## src/rtl/adaboost_pkg.sv

```systemverilog
// adaboost_pkg: shared types, width helpers and cfg_addr offsets for the
// AdaBoost ensemble and its classifier lanes.
// Contents: FSM state enum, clog2/index/accumulator/total width functions,
//           bias/class-weight address offsets (relative to N_FEAT), prediction codes.
package adaboost_pkg;

  typedef enum logic [1:0] {
    ST_IDLE  = 2'd0,
    ST_ACCUM = 2'd1,
    ST_VOTE  = 2'd2,
    ST_DONE  = 2'd3
  } state_e;

  // Coefficient address map: 0..N_FEAT-1 weights, then these offsets past N_FEAT.
  localparam int unsigned BIAS_OFS = 0;
  localparam int unsigned CW_OFS   = 1;

  // Two-bit signed prediction codes.
  localparam logic [1:0] PRED_POS = 2'b01;
  localparam logic [1:0] PRED_NEG = 2'b11;

  function automatic int clog2(input int n);
    int r;
    r = 0;
    while ((1 << r) < n) r = r + 1;
    return r;
  endfunction

  // Index width, never below one bit so single-entry cases still get a port.
  function automatic int idx_w(input int n);
    return (clog2(n) < 1) ? 1 : clog2(n);
  endfunction

  // Score accumulator: bias plus up to N_FEAT weights, all W_W signed.
  function automatic int acc_w(input int w_w, input int n_feat);
    return w_w + clog2(n_feat + 1) + 1;
  endfunction

  // Weighted-vote total: sum of N_CLF terms of magnitude up to 2^(W_W-1).
  function automatic int tot_w(input int w_w, input int n_clf);
    return w_w + clog2(n_clf) + 1;
  endfunction

endpackage

```

## src/rtl/adaboost_clf_lane.sv

```systemverilog
// adaboost_clf_lane: one weak classifier -- coefficient storage, score accumulator, sign vote.
// Ports: clk/rst; wr_en_i/wr_addr_i/wr_data_i coefficient write; load_i (score <= bias),
//        acc_i/feat_bit_i/feat_idx_i (one feature per cycle); vote_o (1 = +1), cw_o class weight.
module adaboost_clf_lane
  import adaboost_pkg::*;
#(
  parameter int N_FEAT = 30,
  parameter int W_W    = 9,
  parameter int AW     = 5,
  parameter int CNT_W  = 5,
  parameter int SW     = 15
) (
  input  logic                  clk,
  input  logic                  rst,
  input  logic                  wr_en_i,
  input  logic [AW-1:0]         wr_addr_i,
  input  logic signed [W_W-1:0] wr_data_i,
  input  logic                  load_i,
  input  logic                  acc_i,
  input  logic                  feat_bit_i,
  input  logic [CNT_W-1:0]      feat_idx_i,
  output logic                  vote_o,
  output logic signed [W_W-1:0] cw_o
);

  logic signed [W_W-1:0] weight_q [N_FEAT];
  logic signed [W_W-1:0] bias_q;
  logic signed [W_W-1:0] cw_q;
  logic signed [W_W-1:0] w_sel;
  logic signed [SW-1:0]  score_q, score_d;
  logic                  vote_q;

  // Coefficient storage; addresses outside the map simply match nothing.
  always_ff @(posedge clk or posedge rst) begin
    if (rst) begin
      for (int k = 0; k < N_FEAT; k++) weight_q[k] <= '0;
      bias_q <= '0;
      cw_q   <= '0;
    end else if (wr_en_i) begin
      for (int k = 0; k < N_FEAT; k++) begin
        if (wr_addr_i == AW'(k)) weight_q[k] <= wr_data_i;
      end
      if (wr_addr_i == AW'(N_FEAT + BIAS_OFS)) bias_q <= wr_data_i;
      if (wr_addr_i == AW'(N_FEAT + CW_OFS))   cw_q   <= wr_data_i;
    end
  end

  always_comb begin
    w_sel = '0;
    for (int k = 0; k < N_FEAT; k++) begin
      if (feat_idx_i == CNT_W'(k)) w_sel = weight_q[k];
    end
  end

  // Size casts of signed operands sign-extend into the wide accumulator.
  always_comb begin
    score_d = score_q;
    if (load_i) begin
      score_d = SW'(bias_q);
    end else if (acc_i && feat_bit_i) begin
      score_d = score_q + SW'(w_sel);
    end
  end

  // Vote is re-registered every cycle; the FSM samples it one cycle after the
  // final feature has been added, so it always reflects the complete score.
  always_ff @(posedge clk or posedge rst) begin
    if (rst) begin
      score_q <= '0;
      vote_q  <= 1'b1;
    end else begin
      score_q <= score_d;
      vote_q  <= ~score_q[SW-1];
    end
  end

  assign vote_o = vote_q;
  assign cw_o   = cw_q;

endmodule

```

## src/rtl/adaboost_ensemble.sv

```systemverilog
// adaboost_ensemble: N_CLF-lane AdaBoost classifier over an N_FEAT-bit binary feature vector.
// Ports: clk, rst (async, active high); cfg_we/cfg_clf/cfg_addr/cfg_wdata/cfg_ready coefficient
//        writes; in_valid/in_ready/in_data sample; res_valid/res_ready/res_pred result.
// Optional: ADABOOST_VOTES_EN adds res_votes (per-lane vote bits, valid with res_valid).
// Timing: sample accepted on edge 0, result valid after edge N_FEAT+2, held until res_ready.
module adaboost_ensemble
  import adaboost_pkg::*;
#(
  parameter int N_CLF  = 3,
  parameter int N_FEAT = 30,
  parameter int W_W    = 9
) (
  input  logic                          clk,
  input  logic                          rst,
  input  logic                          cfg_we,
  input  logic [idx_w(N_CLF)-1:0]       cfg_clf,
  input  logic [idx_w(N_FEAT+2)-1:0]    cfg_addr,
  input  logic signed [W_W-1:0]         cfg_wdata,
  output logic                          cfg_ready,
  input  logic                          in_valid,
  output logic                          in_ready,
  input  logic [N_FEAT-1:0]             in_data,
  output logic                          res_valid,
  input  logic                          res_ready,
`ifdef ADABOOST_VOTES_EN
  output logic [N_CLF-1:0]              res_votes,
`endif
  output logic [1:0]                    res_pred
);

  localparam int CLF_W = idx_w(N_CLF);
  localparam int AW    = idx_w(N_FEAT + 2);
  localparam int CNT_W = idx_w(N_FEAT);
  localparam int SW    = acc_w(W_W, N_FEAT);
  localparam int TW    = tot_w(W_W, N_CLF);

  state_e              state_q, state_d;
  logic [CNT_W-1:0]    cnt_q, cnt_d;
  logic                phase_q, phase_d;
  logic [N_FEAT-1:0]   data_q, data_d;
  logic [1:0]          pred_q, pred_d;
  logic                load;
  logic                acc;
  logic                cfg_wr;

  logic [N_CLF-1:0]      lane_vote;
  logic signed [W_W-1:0] lane_cw [N_CLF];
  logic signed [TW-1:0]  total;

  assign cfg_ready = (state_q == ST_IDLE);
  assign in_ready  = (state_q == ST_IDLE);
  assign res_valid = (state_q == ST_DONE);
  assign res_pred  = pred_q;
  assign cfg_wr    = cfg_we && cfg_ready;

  for (genvar c = 0; c < N_CLF; c++) begin : g_lane
    adaboost_clf_lane #(
      .N_FEAT (N_FEAT),
      .W_W    (W_W),
      .AW     (AW),
      .CNT_W  (CNT_W),
      .SW     (SW)
    ) u_lane (
      .clk        (clk),
      .rst        (rst),
      .wr_en_i    (cfg_wr && (cfg_clf == CLF_W'(c))),
      .wr_addr_i  (cfg_addr),
      .wr_data_i  (cfg_wdata),
      .load_i     (load),
      .acc_i      (acc),
      .feat_bit_i (data_q[cnt_q]),
      .feat_idx_i (cnt_q),
      .vote_o     (lane_vote[c]),
      .cw_o       (lane_cw[c])
    );
  end

  // Weighted vote: +cw for a positive lane, -cw for a negative one.
  always_comb begin
    total = '0;
    for (int c = 0; c < N_CLF; c++) begin
      if (lane_vote[c]) total = total + TW'(lane_cw[c]);
      else              total = total - TW'(lane_cw[c]);
    end
  end

  always_comb begin
    state_d = state_q;
    cnt_d   = cnt_q;
    phase_d = phase_q;
    data_d  = data_q;
    pred_d  = pred_q;
    load    = 1'b0;
    acc     = 1'b0;
    unique case (state_q)
      ST_IDLE: begin
        if (in_valid) begin
          data_d  = in_data;
          load    = 1'b1;
          cnt_d   = '0;
          state_d = ST_ACCUM;
        end
      end
      ST_ACCUM: begin
        acc   = 1'b1;
        cnt_d = cnt_q + CNT_W'(1);
        if (cnt_q == CNT_W'(N_FEAT - 1)) begin
          phase_d = 1'b0;
          state_d = ST_VOTE;
        end
      end
      ST_VOTE: begin
        // Phase 0 lets the lanes register their final sign; phase 1 resolves the total.
        if (!phase_q) begin
          phase_d = 1'b1;
        end else begin
          pred_d  = (total >= 0) ? PRED_POS : PRED_NEG;
          state_d = ST_DONE;
        end
      end
      ST_DONE: begin
        if (res_ready) state_d = ST_IDLE;
      end
      default: state_d = ST_IDLE;
    endcase
  end

  always_ff @(posedge clk or posedge rst) begin
    if (rst) begin
      state_q <= ST_IDLE;
      cnt_q   <= '0;
      phase_q <= 1'b0;
      data_q  <= '0;
      pred_q  <= PRED_POS;
    end else begin
      state_q <= state_d;
      cnt_q   <= cnt_d;
      phase_q <= phase_d;
      data_q  <= data_d;
      pred_q  <= pred_d;
    end
  end

`ifdef ADABOOST_VOTES_EN
  logic [N_CLF-1:0] votes_q;

  // Captured on the same edge as the prediction so both stay stable through DONE.
  always_ff @(posedge clk or posedge rst) begin
    if (rst) begin
      votes_q <= '0;
    end else if (state_q == ST_VOTE && phase_q) begin
      votes_q <= lane_vote;
    end
  end

  assign res_votes = votes_q;
`endif

endmodule

```

## config.mk

```make
export PLATFORM = ihp-sg13g2
export DESIGN_NAME = adaboost_ensemble
export DESIGN_NICKNAME = d
export VERILOG_FILES = /design/src/rtl/adaboost_pkg.sv /design/src/rtl/adaboost_clf_lane.sv /design/src/rtl/adaboost_ensemble.sv
export SDC_FILE = /design/constraint.sdc
export NUM_CORES = 2
export LEC_CHECK = 0
export BUFFER_PORTS_ARGS = -buffer_cell sg13g2_buf_2
export CAP_MARGIN = 5
export CORE_ASPECT_RATIO = 0.6
export CORE_MARGIN = 25
export CORE_UTILIZATION = 55
export DETAILED_ROUTE_END_ITERATION = 6
export GPL_TIMING_DRIVEN = 0
export PLACE_DENSITY = 0.74
export SLEW_MARGIN = 25
export SYNTH_ARGS = -nofsm -noshare
export SYNTH_HDL_FRONTEND = slang
export SYNTH_SLANG_ARGS = --single-unit
```

## constraint.sdc

```tcl
create_clock -name clk -period 47.2 [get_ports clk]
set_input_delay 9.44 -clock clk [delete_from_list [all_inputs] [get_ports clk]]
set_output_delay 9.44 -clock clk [all_outputs]
set_load 0.1 [all_outputs]
```

## Word-level counts from Yosys, hierarchy flattened

Index checks and enable logic that the tools add are counted.

- Bits in registers: 952
- Input port bits: 51
- Output and inout port bits: 5
- Word-level logic and storage cells: 417

- $add $sub $neg: 9
- Magnitude comparators: 2
- Equality and inequality tests: 69
- Mux-type cells: 114
- Bitwise gates (word level): 3
- Reductions and logical operators: 113

Operator list:

| kind | number |
|---|---|
| $mux W9 | 90 |
| $reduce_and A2 Y1 | 100 |
| $eq A5 B5 Y1 const B | 30 |
| $mux W15 | 6 |
| $eq A5 B4 Y1 const B | 16 |
| $add A15 B9 Y15 | 3 |
| $eq A5 B3 Y1 const B | 8 |
| $mux W12 | 3 |
| $add A12 B9 Y12 | 2 |
| $sub A12 B9 Y12 | 2 |
| $eq A5 B2 Y1 const B | 4 |
| $ge A12 B1 Y1 const B | 1 |
| $eq A5 B1 Y1 const B | 2 |
| $logic_not A5 Y1 | 2 |
| $mux W2 | 5 |
| $pmux W5 S2 | 1 |
| $sub A1 B9 Y10 const A | 1 |
| $pmux W2 S4 | 1 |
| $eq A2 B2 Y1 const B | 3 |
| $lt A5 B6 Y1 const B | 1 |
| $reduce_bool A2 Y1 | 3 |
| $add A5 B1 Y5 const B | 1 |
| $bmux W1 S5 | 1 |
| $logic_and A1 B1 Y1 | 5 |
| other kinds (9) | 19 |

## Depth between registers and ports, before layout

- Depth after elaboration: 34
- Gate-level depth with buffers: 23
- Mapped depth without buffers: 13

## Cells and area by module

Synthesis repeated with hierarchy kept, for this count alone.

- Cells, all modules: 4367
- Area total of the unflattened synthesis: 88281.7 um^2

Modules (own cells, without submodules):

| module | times used | cells each | area each (um^2) |
|---|---|---|---|
| adaboost_clf_lane | 3 | 1325 | 27421.9 |
| adaboost_ensemble | 1 | 392 | 6016.1 |

## Worst setup path after synthesis

No wires, ideal clock.

- Path kind: flip-flop to output port
- Start: register state_q[1]
- End: output in_ready
- Arrival time: 1.492 ns
- Data required time: 37.760 ns
- Slack: 36.268 ns
- Cell stages (with the launch flop): 4
- Path buffers: 2
- Cells stage by stage: dfrbpq_1 buf_1 nor2_1 buf_1

- Word-level cells in the longest chain between the ends: 1

RTL lines:

| item | line | source |
|---|---|---|
| from (decl) | adaboost_ensemble.sv:37 | `state_e state_q, state_d;` |
| from (signal assigned) | adaboost_ensemble.sv:136 | `state_q <= state_d;` |
| $logic_not A2 Y1 | n/a |  |
| to (decl) | adaboost_ensemble.sv:21 | `output logic in_ready,` |

Every way passes these cells.

## Final worst setup path

- Start: register state_q[1]
- End: output in_ready

- Word-level cells in the longest chain between the ends: 1

RTL lines:

| item | line | source |
|---|---|---|
| $logic_not A2 Y1 | adaboost_ensemble.sv:51 | `assign in_ready = (state_q == ST_IDLE);` |

Every way passes these cells.

==> results.md <==
- WP buf/inv: 4
- Synthesized area per cell: approximately 21 µm²
- CTS tree: done
- Layout cell share with drive strength beyond 1: 0.08592
- Register area: 46590 µm²
- Min setup slack post-route: approximately 36000 ps
- Max Cap Viol: 0
- Lkg Pwr: between 4000 and 5000 nW
- Top achievable clock speed: approximately 0.090 GHz
- Critical Path RT: between 30000 and 40000 ps
- Synth Net Count: between 3000 and 4000
- Core area: approximately 150000 µm²
- Initial drt markers: between 3000 and 4000
- Htree depth: 5
- Clk buf depth: 4
- Peak VDD IR: approximately 0.00056 V
- Largest net degree at the start of global routing: 17
- Core Rows: 79
- YS warnings: 1
- Sw Share: 0.2398
- Vias in the first global route: between 30000 and 40000
- Area Growth Syn to Fin: 14.29%
- Setup WS pre-CTS: ~36000 ps
- Antenna Violating Nets Remaining: 0
- Critical-path top delay cell: nor2_1
- P_int: roughly 1.9 mW
- Vias per Instance: a little over 8
- Critical path's top delay family: buffers and inverters
- Yosys cell types: 41
- Status: complete, but fails checks
- Grt ovf: 0
- Mapped cell area: roughly 84000 µm²
- CP Max Fanout: 8
- Top_reg_cell synth: dfrbpq_1
- Die W: 555.0 µm
- Worst Skew: around 17 ps
- IO buf count: 39
- Cells after Synth: around 4000
- Post-CTS Setup Bufs: 0
- Crit path launch type: flop
- Finish-stage setup viols: 0
- Routed wire length: about 280000 µm
- Crit-path max cell delay: 470 ps
- Failing checks: fanout limit
- Fin. max-slew vios: 0
- Top-area cell type share of the netlist area: 0.5536
- Clock power frac: 0.332
- Worst-skew pair later-pin latency: around 420 ps
- Metal4 Resource Use GR: 0.02167
- Initial antenna violation count: 3
- First-pass GRT wire length: 370100 µm
- RSZ-0062 raised after global routing: no
- Tcrit/Tclk final: 0.2351
- Metal3 Use GR: 0.3317
- Final nets: between 4000 and 5000
- Clock Root Buffer: buf_16
- Flops & latches, synth: ~950
- Slew HR: 0.6418
- Die area: 195900 µm²
- DR WL/cell: between 50 and 60 µm
- Logic pwr share: 0.184
- Synth top area cells: dfrbpq_1 (55%), mux2_1 (20%), a22oi_1 (4.5%)
- Fin crit period: about 11000 ps
- Worst slew pin tran: between 800 and 900 ps
- Crit end category: output pin
- CTS Hold Bufs: 0
- # fillers: ~6700
- Worst Setup Path Type: reg -> out
- Worst Hold Class: reg -> reg
- Switching power: between 500 and 600 µW
- Drt drc: 0
- Most frequent CP cell: buf_1
- Via count: roughly 38000
- TNS Setup: 0 ps
- Most crowded layer after global routing: Metal3
- CP cell instances: buf_1 -> buf_1 -> nor2_1 -> buf_1 -> buf_2
- PwrDens: roughly 26 nW/µm²
- Die Ht: 353.0 µm
- Routability cong.: around 0.55
- Area of the multi-input gates: between 30000 and 40000 µm²
- # clock sinks: ~950
- Clock transition at path regs: 20 ps
- Pins over their fanout limit: 2
- Initial Util: 0.5587
- Tapcell Cnt: 0
- Hold WS: roughly 230 ps
- HPWL after detailed placement: between 200000 and 250000 µm
- Global routing usage on Metal2: 0.3084
- Area leader, netlist: dfrbpq_1
- Top Ports: 56
- PostCTS Resize Cnt: 0
- Hold Vio Cnt, Final: 0
- Gr usage total: 0.1755
- TritonCTS Buffers: between 150 and 200
- TritonRoute pass-1 iters: 5
- Worst path arrival time: 1660 ps
- Sequential share of power: 0.484
- Sequential element share of the synthesized area: 0.5536
-- layout make-up --
type / count / area share
tie: 1 / 0.00007545
multi-input combinational: 2420 / 0.3353
antenna: 2 / 0.0001132
clock buffer: 177 / 0.08347
timing repair buffer: 539 / 0.04140
sequential: 951 / 0.4843
inverter: 79 / 0.004527
buffer: 476 / 0.05072
clock inverter: 1 / 0.00005659
-- cell usage in the layout (no fill, tap or decap), types with 20 or more instances in the layout --
master,synthesis,routed
inv_1,78,79
nand3b_1,23,23
o21ai_1,84,84
and2_1,32,32
nand3_1,81,81
dfrbpq_1,951,951
buf_4,58,58
and3_1,20,20
a22oi_1,348,348
mux2_1,931,931
buf_16,8,185
nand2b_1,28,28
nand4_1,138,138
nor3_1,71,71
buf_1,321,821
nor2_1,143,143
or3_1,20,20
xnor2_1,39,39
and4_1,35,35
or4_1,26,26
nand2_1,198,198
nor2b_1,21,21
xor2_1,29,29
buf_2,52,91
buf_8,37,37
a21oi_1,50,50
-- layer usage --
| layer | routed length [µm] | vias to the layer above |
|---|---|---|
| Metal1 | - | 16330 |
| Metal2 | 98290 | 18580 |
| Metal3 | 141000 | 2551 |
| Metal4 | 21070 | 515 |
| Metal5 | 16900 | - |
-- cells in the mapped netlist, types with 2 or more instances --
cell      count
o21ai_1      84
nand2b_1     28
nor4_1       17
nand3_1      81
inv_1        78
nor4_2        8
a21o_1       15
a221oi_1     16
nor2b_2       2
xor2_1       29
buf_8        37
mux2_1      931
a22oi_1     348
buf_4        58
nand2_2       3
dfrbpq_1    951
or2_1        18
nor3_1       71
and4_1       35
and2_1       32
nand4_1     138
nand3b_1     23
mux4_1       10
buf_1       321
and3_1       20
or3_1        20
buf_16        8
nor3_2        6
nor2b_1      21
buf_2        52
nand2_1     198
nor2_1      143
a21oi_2       5
or4_1        26
xnor2_1      39
a21oi_1      50
-- kinds of logic (layout without fill, tap and decap cells) --
logic type,count (synthesis),after routing,synth area share
XOR/XNOR,68,68,0.01173
multiplexers,941,941,0.2053
flip-flops,951,951,0.5536
AO/OA/AOI/OAI,519,519,0.06537
other,1,3,0.00008625
buffers and inverters,555,1272,0.06315
AND/OR/NAND/NOR,892,892,0.1008
-- power groups by stage --
stage	registers (mW)	logic [mW]	clock network, mW
2_1_floorplan	1.25	0.248	0
3_3_place_gp	1.28	0.378	0
3_5_place_dp	1.20	0.427	0
4_1_cts	1.20	0.431	0.804
5_1_grt	1.20	0.463	0.834
6_report	1.20	0.455	0.819
-- flip-flops by register name, indices dropped and copies added, names as in the netlist --
| register | flops |
|---|---|
| cnt_q | 5 |
| data_q | 30 |
| g_lane.u_lane.vote_o | 3 |
| state_q | 2 |
| g_lane.u_lane.weight_q | 810 |
| g_lane.u_lane.bias_q | 27 |
| g_lane.u_lane.score_q | 45 |
| g_lane.u_lane.cw_o | 27 |
| res_pred | 1 |
| phase_q | 1 |
-- worst register-to-register path, delay by kind of cell, from the launching register on --
| family | cells | stage delay [ps] |
|---|---|---|
| xor gates and xnor gates | 1 | 120 |
| and+or+nand+nor | 5 | 1040 |
| DFF | 1 | 180 |
| AOI/OAI and AO/OA | 6 | 760 |
| buffers and inverters | 16 | 3020 |
-- per-stage QoR --
stage	std cells	instance area, µm²	utilization	total power, mW
floorplan	3927	84160	-	1.503
global placement	3966	84520	0.5610	1.660
detailed placement	4466	88150	0.5851	1.631
CTS	4644	96180	0.6384	2.430
global route	4645	96190	0.6385	2.496
finish	4646	96190	0.6385	2.470
-- final timing paths --
kind / from / to / slack (ps) / depth (start not counted)
setup / recovery: state_q[1] / in_ready / 36100 / 5
hold / removal: g_lane[1].u_lane.score_q[14] / g_lane[1].u_lane.vote_o / 230 / 0
setup reg to reg: cnt_q[4] / g_lane[1].u_lane.score_q[14] / 41970 / 28
hold reg to reg: g_lane[1].u_lane.score_q[14] / g_lane[1].u_lane.vote_o / 230 / 0
max in group asynchronous: rst / g_lane[0].u_lane.weight_q[26] / 36410 / 8
min in group asynchronous: rst / g_lane[1].u_lane.score_q[9] / 9800 / 4
Note: power is estimated with default switching activity, not from simulation.
